<file path="src/rtl/ll_resp_pkg.sv">
// Shared types for the linked-list response path: response codes, scheduler
// FSM states and the default-width packed response word.
package ll_resp_pkg;

  typedef enum logic [2:0] {
    RESP_NONE       = 3'd0,
    RESP_TOT_NODES  = 3'd1,
    RESP_LL_NODES   = 3'd2,
    RESP_NO_OP      = 3'd3,
    RESP_DONE       = 3'd4,
    RESP_DECODE_ERR = 3'd5
  } resp_code_e;

  typedef enum logic {
    IDLE = 1'b0,
    SEND = 1'b1
  } sched_state_e;

  localparam int LL_NODENUM_WIDTH      = 8;
  localparam int LL_HEADPTR_ADDR_WIDTH = 4;

  typedef struct packed {
    resp_code_e                       code;
    logic [LL_HEADPTR_ADDR_WIDTH-1:0] ll_num;
    logic [LL_NODENUM_WIDTH-1:0]      num_nodes;
  } resp_word_t;

  // RESP_NONE and the unassigned encodings 6/7 are not valid responses.
  function automatic resp_code_e sanitize_code(input logic [2:0] raw);
    if (raw >= 3'd1 && raw <= 3'd5) begin
      return resp_code_e'(raw);
    end
    return RESP_DECODE_ERR;
  endfunction

endpackage

</file>
<file path="src/rtl/ll_rr_arb.sv">
// Combinational round-robin pick: first set request at or above i_ptr,
// wrapping modulo N. Shared by the linked-list arbiters.
module ll_rr_arb #(
  parameter int N  = 4,
  parameter int IW = $clog2(N)
) (
  input  logic [N-1:0]  i_req,
  input  logic [IW-1:0] i_ptr,
  output logic [IW-1:0] o_winner,
  output logic          o_any
);

  always_comb begin
    int idx;
    o_winner = '0;
    o_any    = |i_req;
    // Walk from the farthest offset down so the nearest request wins last.
    for (int k = N - 1; k >= 0; k--) begin
      idx = int'(i_ptr) + k;
      if (idx >= N) begin
        idx = idx - N;
      end
      if (i_req[idx]) begin
        o_winner = IW'(idx);
      end
    end
  end

endmodule

</file>
<file path="src/rtl/ll_resp_sched.sv">
// Round-robin response scheduler with a holding register and valid/ready output.
// Optional stall timeout enabled by defining LL_RESP_TIMEOUT_EN.
module ll_resp_sched
  import ll_resp_pkg::*;
#(
  parameter int NUM_REQ            = 4,
  parameter int NODENUM_WIDTH      = 8,
  parameter int HEADPTR_ADDR_WIDTH = 4,
  parameter int TIMEOUT_CYCLES     = 255
) (
  input  logic                                       clk,
  input  logic                                       reset_n,
  input  logic [NUM_REQ-1:0]                         i_req_vld,
  input  logic [3*NUM_REQ-1:0]                       i_req_code,
  input  logic [HEADPTR_ADDR_WIDTH*NUM_REQ-1:0]      i_req_ll_num,
  input  logic [NODENUM_WIDTH*NUM_REQ-1:0]           i_req_num_nodes,
  output logic [NUM_REQ-1:0]                         o_req_taken,
  output logic [NUM_REQ-1:0]                         o_req_cmpltd,
  output logic                                       o_resp_vld,
  input  logic                                       i_resp_rdy,
  output logic [3+HEADPTR_ADDR_WIDTH+NODENUM_WIDTH-1:0] o_resp_data,
  output logic [$clog2(NUM_REQ)-1:0]                 o_resp_src,
  output logic                                       o_timeout_err
);

  localparam int SRC_W = $clog2(NUM_REQ);

  typedef struct packed {
    resp_code_e                    code;
    logic [HEADPTR_ADDR_WIDTH-1:0] ll_num;
    logic [NODENUM_WIDTH-1:0]      num_nodes;
  } hold_t;

  logic [2:0]                    w_code_arr  [NUM_REQ];
  logic [HEADPTR_ADDR_WIDTH-1:0] w_ll_arr    [NUM_REQ];
  logic [NODENUM_WIDTH-1:0]      w_nodes_arr [NUM_REQ];

  generate
    for (genvar gi = 0; gi < NUM_REQ; gi++) begin : g_unpack
      assign w_code_arr[gi]  = i_req_code[3*gi +: 3];
      assign w_ll_arr[gi]    = i_req_ll_num[HEADPTR_ADDR_WIDTH*gi +: HEADPTR_ADDR_WIDTH];
      assign w_nodes_arr[gi] = i_req_num_nodes[NODENUM_WIDTH*gi +: NODENUM_WIDTH];
    end
  endgenerate

  sched_state_e       r_state;
  logic [SRC_W-1:0]   r_rr_ptr;
  logic [SRC_W-1:0]   r_src;
  hold_t              r_hold;
  logic [NUM_REQ-1:0] r_taken;
  logic [NUM_REQ-1:0] r_cmpltd;
  logic               r_vld;
  logic               r_timeout_err;

  logic [SRC_W-1:0]   w_winner;
  logic               w_any_req;
  logic [SRC_W-1:0]   w_next_ptr;

  ll_rr_arb #(
    .N  (NUM_REQ),
    .IW (SRC_W)
  ) u_arb (
    .i_req    (i_req_vld),
    .i_ptr    (r_rr_ptr),
    .o_winner (w_winner),
    .o_any    (w_any_req)
  );

  assign w_next_ptr = (w_winner == SRC_W'(NUM_REQ - 1)) ? '0 : w_winner + SRC_W'(1);

`ifdef LL_RESP_TIMEOUT_EN
  localparam int CNT_W = $clog2(TIMEOUT_CYCLES + 1);
  logic [CNT_W-1:0] r_stall_cnt;
`endif

  always_ff @(posedge clk) begin
    if (!reset_n) begin
      r_state       <= IDLE;
      r_rr_ptr      <= '0;
      r_src         <= '0;
      r_hold        <= '0;
      r_taken       <= '0;
      r_cmpltd      <= '0;
      r_vld         <= 1'b0;
      r_timeout_err <= 1'b0;
`ifdef LL_RESP_TIMEOUT_EN
      r_stall_cnt   <= '0;
`endif
    end else begin
      r_taken  <= '0;
      r_cmpltd <= '0;
      case (r_state)
        IDLE: begin
          if (w_any_req) begin
            r_hold.code      <= sanitize_code(w_code_arr[w_winner]);
            r_hold.ll_num    <= w_ll_arr[w_winner];
            r_hold.num_nodes <= w_nodes_arr[w_winner];
            r_src            <= w_winner;
            r_taken          <= NUM_REQ'(1) << w_winner;
            r_vld            <= 1'b1;
            r_rr_ptr         <= w_next_ptr;
            r_state          <= SEND;
`ifdef LL_RESP_TIMEOUT_EN
            r_stall_cnt      <= '0;
`endif
          end
        end
        SEND: begin
          // r_vld is always set in SEND, so ready alone completes the handshake.
          if (i_resp_rdy) begin
            r_cmpltd <= NUM_REQ'(1) << r_src;
            r_vld    <= 1'b0;
            r_state  <= IDLE;
          end
`ifdef LL_RESP_TIMEOUT_EN
          else if (r_stall_cnt == CNT_W'(TIMEOUT_CYCLES - 1)) begin
            r_cmpltd      <= NUM_REQ'(1) << r_src;
            r_vld         <= 1'b0;
            r_timeout_err <= 1'b1;
            r_state       <= IDLE;
          end else begin
            r_stall_cnt <= r_stall_cnt + CNT_W'(1);
          end
`endif
        end
        default: r_state <= IDLE;
      endcase
    end
  end

  assign o_req_taken   = r_taken;
  assign o_req_cmpltd  = r_cmpltd;
  assign o_resp_vld    = r_vld;
  assign o_resp_data   = r_hold;
  assign o_resp_src    = r_src;
  assign o_timeout_err = r_timeout_err;

endmodule

</file>
<file path="config.mk">
export PLATFORM = asap7
export DESIGN_NAME = ll_resp_sched
export DESIGN_NICKNAME = d
export VERILOG_FILES = /design/src/rtl/ll_resp_pkg.sv /design/src/rtl/ll_rr_arb.sv /design/src/rtl/ll_resp_sched.sv
export SDC_FILE = /design/constraint.sdc
export NUM_CORES = 1
export LEC_CHECK = 0
export BUFFER_PORTS_ARGS = -buffer_cell BUFx4_ASAP7_75t_R
export CAP_MARGIN = 25
export CORE_MARGIN = 0.5
export CORE_UTILIZATION = 53
export CORNER = BC
export DETAILED_ROUTE_END_ITERATION = 7
export PLACE_DENSITY_LB_ADDON = 0.3
export SYNTH_ARGS = -nofsm -noshare
export SYNTH_HDL_FRONTEND = slang
export SYNTH_HIERARCHICAL = 1
export SYNTH_MINIMUM_KEEP_SIZE = 0
export SYNTH_SLANG_ARGS = --single-unit
</file>
<file path="constraint.sdc">
# times in ps, capacitances in fF
create_clock -name clk -period 340 [get_ports clk]
set_input_delay 51 -clock clk [delete_from_list [all_inputs] [get_ports clk]]
set_output_delay 51 -clock clk [all_outputs]
set_load 5 [all_outputs]
</file>
==> results of run 1 <==
==> worst register-to-register path, stage by stage, from the launching register on <==
cell,delay [ps]
DFFHQNx1,37
INVx1,21
AO21x1,19
AOI21x1,7
OA22x2,42
INVx3,31
AO211x2,32
OA21x2,18
XNOR2x1,16
OA21x2,17
==> cells by family after synthesis <==
logic type,Yosys count
compound gates,79
xor+xnor,2
buf+inv,82
flops,29
other cells,1
simple gates,53
==> cells in the mapped netlist <==
library cell	instances	area, sq um
OA211x2	43	5.02
INVx1	61	2.67
AND4x1	5	0.510
BUFx6f	5	0.729
BUFx12f	1	0.262
AND5x1	2	0.233
XNOR2x1	1	0.175
BUFx4f	1	0.117
INVx2	1	0.0583
NAND2x1	34	2.97
OA22x2	1	0.146
AO21x1	7	0.612
OR3x1	2	0.175
DFFHQNx1	29	8.46
OR4x1	2	0.204
XNOR2x2	1	0.160
AOI21x1	3	0.350
OA21x2	10	1.02
OAI21x1	14	1.63
BUFx2	9	0.656
NOR2x1	4	0.350
TIELOx1	1	0.0437
AND2x2	3	0.262
BUFx3	3	0.262
AO211x2	1	0.233
OR2x2	1	0.0875
INVx3	1	0.0729
==> per-stage QoR <==
stage / std cells / instance area (sq um) / worst slack, ps / power [uW] / hold slack, ps
floorplan: 246 / 27.5 / 128 / 339 / 38.0
global placement: 373 / 36.5 / 79.1 / 385 / 39.4
detailed placement: 373 / 36.5 / 75.2 / 387 / 39.5
CTS: 381 / 37.3 / 94.6 / 476 / 30.3
global route: 381 / 37.3 / 84.5 / 489 / 29.3
finish: 381 / 37.3 / 94.7 / 473 / 30.9
==> final timing paths <==
check / cells past startpoint / end / slack (ps) / from
worst max-delay path: 9 / o_resp_data[12] / 95 / r_rr_ptr[1]
worst min-delay path: 2 / o_req_cmpltd[3] / 31 / i_resp_rdy
worst max register to register: 9 / o_resp_data[12] / 95 / r_rr_ptr[1]
worst min register to register: 1 / o_req_cmpltd[1] / 37 / o_resp_src[1]
==> state kept, by name, indices dropped and copies added, names as in the netlist <==
name	count
o_req_cmpltd	4
o_resp_vld	1
r_state	1
o_req_taken	4
r_rr_ptr	2
o_resp_src	2
o_resp_data	15
==> routing by layer <==
| layer | vias up | global-route usage [%] | share of wire, % |
|---|---|---|---|
| M7 | - | 0 | 0 |
| M6 | 0 | 0 | 0 |
| M5 | 0 | 5.42 | 7.3 |
| M4 | 46 | 4.44 | 11 |
| M3 | 144 | 17.0 | 43 |
| M2 | 1112 | 21.8 | 39 |
| M1 | 962 | - | - |
==> area by class of cell <==
class                   instances  area (sq um)  area share, %
inverters                      63          2.80           7.51
clock inverters                 2         0.146          0.391
tie cells                       1        0.0437          0.117
flip-flops and latches         29          8.46           22.7
repair buffers                 94          9.56           25.7
well taps                      52          1.52           4.07
multi-input cells             134          14.1           37.9
clock buffers                   6         0.598           1.60
==> power by group through the flow <==
stage          Clock [uW]  Combinational, uW  Sequential, uW
6_report             92.1                224             157
5_1_grt              97.1                234             158
4_1_cts              93.3                225             157
3_5_place_dp            0                225             162
3_3_place_gp            0                223             162
2_1_floorplan           0                178             161
==> results_dict.tcl, run 1 <==
set metrics [dict create \
    worstSetupStartpointType "flop" \
    rsz0062_at_grt "no" \
    synth_seq_cells 29 \
    wl_m3_um 216 \
    syn_to_final_growth_pct 35.7 \
    numClockSinks 29 \
    fin_nets 395 \
    start_util_pct 54.9 \
    crit_path_top_delay_cell "OA22x2" \
    syn_area_per_cell_sq_um 0.112 \
    drc 0 \
    max_freq_mhz 4080 \
    synth_xor_area_share_pct 1.22 \
    post-cts-setup-buffers 0 \
    synth_comb_area_leader "compound AO/OA/AOI/OAI gates" \
    final.setup.tns_ps 0 \
    postCtsResizedCells 0 \
    holdBufCountCts 0 \
    combPwrFrac_pct 47.4 \
    num-fill-cells 258 \
    wl_m2_um 195 \
    cts_inserted_buffers 5 \
    p_int_uw 309 \
    rows 26 \
    gr-total-overflow 0 \
    die_y_um 8.20 \
    grt_max_degree 38 \
    p_sw_share_pct 34.7 \
    crit_chain "INVx1, AO21x1, AOI21x1, OA22x2, INVx3, AO211x2, OA21x2, XNOR2x1, OA21x2" \
    syn_inst 246 \
    port_buffers 92 \
    crit_top_cell "OA21x2" \
    place_congestion 0.516 \
    synth_simple_gate_area_share_pct 17.5 \
    cts_root_buf "BUFx2" \
    crit_fanout 26 \
    tightest_slew_ps 125 \
    cp.required_ps 370 \
    via_count 2264 \
    hpwl_um 394 \
    holdCritPathClass "in2reg" \
    synth_fa_ha_area_share_pct 0 \
    n_antenna_cell 0 \
    netlist_area_sq_um 27.5 \
    syn-num-nets 313 \
    dieArea_sq_um 67.2 \
    min_period_over_period_pct 72.2 \
    grt_pass1_vias 2172 \
    wire_per_inst_um 1.33 \
    power.density_nw_per_um2 12700 \
    pwr-share-seq_pct 33.2 \
    cts.path.max_buffers 2 \
    synth_compound_area_share_pct 32.8 \
    postLayoutCoreUtil_pct 74.5 \
    slew_headroom_pct 61.0 \
    drv_cap 0 \
    period_needed_ps 245 \
    core_sq_um 50.0 \
    htree_levels 2 \
    setup_viol 0 \
    drt_pass1_iterations 3 \
    grt_pass1_wl_um 858 \
    power.share.clock_pct 19.5 \
    crit_type "reg2reg" \
    crit_arrival_ps 275 \
    crit_family "compound AO/OA/AOI/OAI gates" \
    crit_buf_inv 2 \
    layout_common_cells "BUFx4 (92), INVx1 (61), OA211x2 (43)" \
    yosys_warnings 33 \
    slew_viol_final 0 \
    cpPeakStageDelay_ps 42 \
    finClkSkew_ps 2.23 \
    leakagePower_uw 0.0227 \
    die_width_um 8.20 \
    grt_use_total_pct 9.84 \
    clkTransAtPathRegs_ps 23 \
    cp-end-kind "flop" \
    final_common_cell "BUFx4" \
    viasPerCell 5.94 \
    drt_iter0_drc 22 \
    hold_viol 0 \
    ys_types 27 \
    synth-seq-area-share_pct 30.8 \
    p_switching_uw 164 \
    layout-drive-gt1-share_pct 49.8 \
    wl_um 506 \
    status "finished clean" \
    ios 94 \
    antenna_left 0 \
    insertion_delay_ps 36 \
    dr_wl_m4_um 57 \
    ir_drop_v 0.00326 \
    cts_tree "done" \
]
(Power assumes the default switching activity.)
==> run 2: changes to the inputs <==
--- a/config.mk
+++ b/config.mk
@@ -5,10 +5,11 @@
 export SDC_FILE = /design/constraint.sdc
 export NUM_CORES = 1
 export LEC_CHECK = 0
+export ABC_AREA = 1
 export BUFFER_PORTS_ARGS = -buffer_cell BUFx4_ASAP7_75t_R
 export CAP_MARGIN = 25
 export CORE_MARGIN = 0.5
-export CORE_UTILIZATION = 53
+export CORE_UTILIZATION = 51
 export CORNER = BC
 export DETAILED_ROUTE_END_ITERATION = 7
 export PLACE_DENSITY_LB_ADDON = 0.3
==> constraint.sdc (replaced) <==
# times in ps, capacitances in fF
create_clock -name clk -period 232 [get_ports clk]
set_input_delay 34.8 -clock clk [delete_from_list [all_inputs] [get_ports clk]]
set_output_delay 34.8 -clock clk [all_outputs]
set_load 5 [all_outputs]
==> run 2 against run 1 <==
  * Die area rose by 15%
  * Via count rose by 14%
  * Non-clock buffer count is 25 higher
  * Synthesized area increased by 13%
  * The run now ends with negative setup slack unresolved
  * Wire length is 21% higher
  * Sequential cell count unchanged
  * Clock skew rose by 0.79 ps
  * Final cell count grew 15%
  * Clock-buffer cell count up 2
  * Utilization up 1.2 points
  * Largest cell class unchanged
  * Synthesized cell count up 10%
  * First-iteration DRC count rose by 82%
==> results_dict.tcl, run 2 <==
set metrics [dict create \
    syn_to_final_growth_pct 43.0 \
    wire_per_inst_um 1.40 \
    drc 0 \
    slew_headroom_pct 69.2 \
    viasPerCell 5.91 \
    setup_slack_ps -37.0 \
    start_util_pct 53.0 \
    netlist_area_sq_um 30.9 \
    slew_viol_final 0 \
    synth-seq-area-share_pct 27.3 \
    layout_common_cells "BUFx4 (92), OA21x2 (49), INVx1 (43)" \
    grt_pass1_vias 2596 \
    synth_seq_cells 29 \
    finClkSkew_ps 3.01 \
    regToRegSetupSlack_ps -37 \
    rsz0062_at_grt "yes" \
    port_buffers 92 \
    holdCritPathClass "in2reg" \
    layout-drive-gt1-share_pct 53.7 \
    use_m2_pct 22.9 \
    ios 94 \
    grt.busiest_layer "M2" \
    pre_cts_ws_ps -44.6 \
    numClockSinks 29 \
    crit_start "r_rr_ptr[0]" \
    final_common_cell "BUFx4" \
    crit_fanout 6 \
    synth.most_common_cell "OA21x2" \
    cp.required_ps 260 \
    drv_cap 0 \
    yosys_warnings 33 \
    fin_nets 448 \
    via_count 2588 \
    n_antenna_cell 0 \
    yosysTopAreaCell "DFFHQNx1" \
    gr-total-overflow 0 \
    cp-end-kind "flop" \
    hp-start "i_resp_rdy" \
    synth_common_cells "OA21x2 (49), INVx1 (44), DFFHQNx1 (29)" \
    grt_max_degree 19 \
    period_needed_ps 269 \
    largest_reg_flops 15 \
    grtUsagem3_pct 20.9 \
    hold_viol 0 \
    synthTopCellsByArea "DFFHQNx1 (27%), OA21x2 (16%), AOI21x1 (8.7%)" \
    crit_arrival_ps 297 \
    r2r_start "r_rr_ptr[0]" \
    worstSetupStartpointType "flop" \
    place_congestion 0.510 \
    dieArea_sq_um 77.2 \
    die_width_um 8.79 \
    ys_types 32 \
    drt_pass1_iterations 2 \
    syn-num-nets 338 \
    die_y_um 8.79 \
    crit_type "reg2reg" \
    violations "negative setup slack" \
    cts_tree "done" \
    max_freq_mhz 3720 \
    wl_um 613 \
    insertion_delay_ps 37 \
    drt_iter0_drc 40 \
    syn_inst 271 \
    tightest_slew_ps 98.4 \
    grt_use_total_pct 10.5 \
    cts.path.max_buffers 2 \
    antenna_left 0 \
    yosys_most_used_dff "DFFHQNx1" \
    core_sq_um 58.4 \
    rows 28 \
    hpwl_um 489 \
    min_period_over_period_pct 116 \
    cts_root_buf "BUFx2" \
    clkTransAtPathRegs_ps 22 \
    syn_area_per_cell_sq_um 0.114 \
    setup_viol 20 \
    htree_levels 2 \
    async_flop_share_pct 0 \
    grtUsagem4_pct 2.85 \
    holdBufCountCts 0 \
    status "finished, violations left" \
    grt_pass1_wl_um 1050 \
    cts_inserted_buffers 5 \
    synth_top_area_share_pct 27.3 \
]
run 2: cell types whose count changed in the layout (fill, tap and decap cells not counted), sizes merged, moves of 6 or more:
cell | before | now
OAI21 | 14 | 8
AOI21 | 3 | 23
AND3 | 0 | 7
AO21 | 7 | 16
NAND2 | 34 | 22
OA21 | 10 | 49
OA211 | 43 | 3
INV | 65 | 51
NOR2 | 4 | 27
BUF | 100 | 127
run 2: cell type report:
class / instances / area (sq um)
repair buffers: 119 / 12.1
multi-input cells: 174 / 18.2
inverters: 50 / 2.49
fillers: 316 / 14.2
repair inverters: 1 / 0.0437
flip-flops and latches: 29 / 8.46
tie cells: 1 / 0.0437
well taps: 56 / 1.63
clock buffers: 8 / 1.27
run 2: stage by stage:
stage	setup TNS [ps]	util (%)	hold slack, ps	instances	cell area [sq um]
6_report	-577	75.7	15.5	438	44.2
5_1_grt	-810	75.7	13.9	438	44.2
4_1_cts	-540	75.2	14.9	437	43.9
3_5_place_dp	-652	71.9	41.1	423	42.0
3_3_place_gp	-592	71.9	40.8	423	42.0
2_1_floorplan	-388	-	35.8	271	30.9
run 2: cell families (layout without fill, tap and decap cells):
group	after synthesis	in the layout	share of synthesized area, %
buffers and inverters	67	178	14.4
XOR/XNOR	2	2	1.08
flip-flops	29	29	27.3
other	1	1	0.141
AO/OA/AOI/OAI	102	102	35.0
AND/OR/NAND/NOR	70	70	22.1
run 2: layer usage:
metal | vias up | wire, um
M7 | - | 0
M6 | 0 | 0
M2 | 1270 | 223
M4 | 56 | 60
M5 | 0 | 37
M3 | 173 | 292
M1 | 1089 | -
run 2: critical path, stage by stage (launching register included):
cell and delay, ps:
DFFHQNx1 48, INVx3 21, INVx8 8, NAND2x1 13
AOI21x1 12, NOR2x2 13, INVx2 6, NOR2x1 9
NOR2x1 9, OAI21x1 17, BUFx6f 20, INVx8 7
AOI21x1 9, NAND2x1 8, NAND2x1 17, INVx2 9
NAND2x2 11, NAND2x2 8, AOI21x1 9
run 2: final timing paths:
| kind | endpoint | depth (start not counted) |
|---|---|---|
| worst min register to register | o_req_cmpltd[2] | 1 |
| worst max-delay path | o_resp_data[12] | 18 |
| worst max register to register | o_resp_data[12] | 18 |
| worst min-delay path | o_req_cmpltd[2] | 2 |
run 2: what timing repair did:
item                       4_1_cts  5_1_grt
setup buffers                    4        2
setup endpoints to repair       20       21
gates resized for setup          5        3
cloned                           2        0
pin swaps                        1        3
Power of run 2 is not shown: default switching activity piles up to over one toggle a cycle in this logic, so the estimate is an artifact.
==> run 3: changes to the inputs <==
--- a/config.mk
+++ b/config.mk
@@ -8,7 +8,7 @@
 export ABC_AREA = 1
 export BUFFER_PORTS_ARGS = -buffer_cell BUFx4_ASAP7_75t_R
 export CAP_MARGIN = 25
-export CORE_MARGIN = 0.5
+export CORE_MARGIN = 1.2
 export CORE_UTILIZATION = 51
 export CORNER = BC
 export DETAILED_ROUTE_END_ITERATION = 7
==> run 3 against run 2 <==
  * The run still ends with negative setup slack unresolved
  * Sequential share of layout area shrank 0.17 points
  * Largest cell class unchanged
  * Critical endpoint unchanged
  * Via count grew 2.9%
  * Die area grew 34%
==> results_dict.tcl, run 3 (synthesis results as in run 2) <==
set metrics [dict create \
    place_congestion 0.525 \
    rows 28 \
    status "finished, violations left" \
    layout_common_cells "BUFx4 (92), OA21x2 (49), INVx1 (42)" \
    cts_inserted_buffers 5 \
    grt_use_total_pct 8.60 \
    drv_cap 0 \
    layout-drive-gt1-share_pct 54.5 \
    crit_fanout 5 \
    port_buffers 92 \
    drt_pass1_iterations 3 \
    hp-start "i_resp_rdy" \
    n_antenna_cell 0 \
    drt_iter0_drc 13 \
    reg2reg_to "o_resp_data[12]" \
    holdPathEnd "o_req_cmpltd[2]" \
    rsz0062_at_grt "yes" \
    worstSetupStartpointType "flop" \
    syn_to_final_growth_pct 44.5 \
    postLayoutCoreUtil_pct 76.5 \
    reg2reg_depth 16 \
    min_period_over_period_pct 117 \
    antenna_left 0 \
    cts_root_buf "BUFx2" \
    holdPathStages 2 \
    viasPerCell 6.01 \
    tightest_slew_ps 95.7 \
    holdBufCountCts 0 \
    die_y_um 10.2 \
    crit_arrival_ps 300 \
    violations "negative setup slack" \
    regToRegSetupSlack_ps -40 \
    wire_per_inst_um 1.67 \
    grt_max_degree 19 \
    cts.path.max_buffers 2 \
    insertion_delay_ps 37 \
    hold_viol 0 \
    grt_pass1_wl_um 1140 \
    holdCritPathClass "in2reg" \
    fin_nets 453 \
    largest_reg_flops 15 \
    core_sq_um 58.4 \
    crit_type "reg2reg" \
    dieArea_sq_um 104 \
    cts_tree "done" \
    cp-end-kind "flop" \
    numClockSinks 29 \
    max_freq_mhz 3680 \
    finClkSkew_ps 3.36 \
    clkTransAtPathRegs_ps 23 \
    htree_levels 2 \
    r2r_start "r_rr_ptr[0]" \
    gr-total-overflow 0 \
    setup_slack_ps -39.8 \
    start_util_pct 53.0 \
    ios 94 \
    slew_viol_final 0 \
    setup_viol 22 \
    wl_um 738 \
    drc 0 \
    hpwl_um 579 \
    slew_headroom_pct 70.1 \
    grt_pass1_vias 2602 \
    via_count 2662 \
    die_width_um 10.2 \
    final_common_cell "BUFx4" \
    cp.required_ps 260 \
    period_needed_ps 272 \
]
[run 3: through the flow]
step / setup TNS, ps / area [sq um] / setup WS (ps) / instances / hold WS (ps)
2_1_floorplan: -388 / 30.9 / -28.8 / 271 / 35.8
3_3_place_gp: -549 / 42.4 / -36.7 / 427 / 40.8
3_5_place_dp: -648 / 42.4 / -42.6 / 427 / 40.6
4_1_cts: -537 / 44.3 / -36.9 / 441 / 14.6
5_1_grt: -844 / 44.7 / -53.4 / 443 / 13.1
6_report: -642 / 44.7 / -39.8 / 443 / 16.0
[run 3: final cells by class]
cell class / instances / area (sq um)
inverter: 50 / 2.51
clock buffer: 6 / 0.598
tap: 56 / 1.63
sequential: 29 / 8.47
timing repair buffer: 124 / 13.1
tie: 1 / 0.0437
clock inverter: 2 / 0.146
fill: 275 / 13.7
multi-input combinational: 174 / 18.2
timing repair inverter: 1 / 0.0583
[run 3: routing by layer]
| layer | global-route usage (%) | wire (um) |
|---|---|---|
| M2 | 17.3 | 254 |
| M3 | 17.0 | 345 |
| M4 | 2.96 | 80 |
| M5 | 4.75 | 58 |
| M6 | 0 | 0 |
| M7 | 0 | 0 |
[run 3: repair_timing]
action,CTS,global route
endpoints found under the hold margin,0,0
resized for setup,16,8
cloned,2,1
setup endpoints to repair,22,23
pin swaps,4,1
setup buffers,4,3
[run 3: worst max-delay path by stage]
stage,start,end,slack (ps),cells after the start
2_1_floorplan,r_rr_ptr[0],o_resp_data[12],-29,18
3_3_place_gp,r_rr_ptr[0],o_resp_data[12],-37,16
3_5_place_dp,r_rr_ptr[0],o_resp_data[12],-43,16
4_1_cts,r_rr_ptr[0],o_resp_data[12],-37,16
5_1_grt,r_rr_ptr[0],o_resp_data[12],-53,16
6_report,r_rr_ptr[0],o_resp_data[12],-40,16
[run 3: critical path: stages (launching register included)]
cell and delay, ps:
DFFHQNx2 54, INVx4 16, XNOR2x2 31, NOR2x1 10, NOR2x1 11, NOR2x1 10, NOR2x1 9, OAI21x1 19
BUFx6f 19, INVx8 6, AOI21x1 9, NAND2x1 8, NAND2x1 12, INVx1 13, NAND2x2 13, NAND2x2 9
AOI21x1 9
Power of run 3 is left out for the same reason.
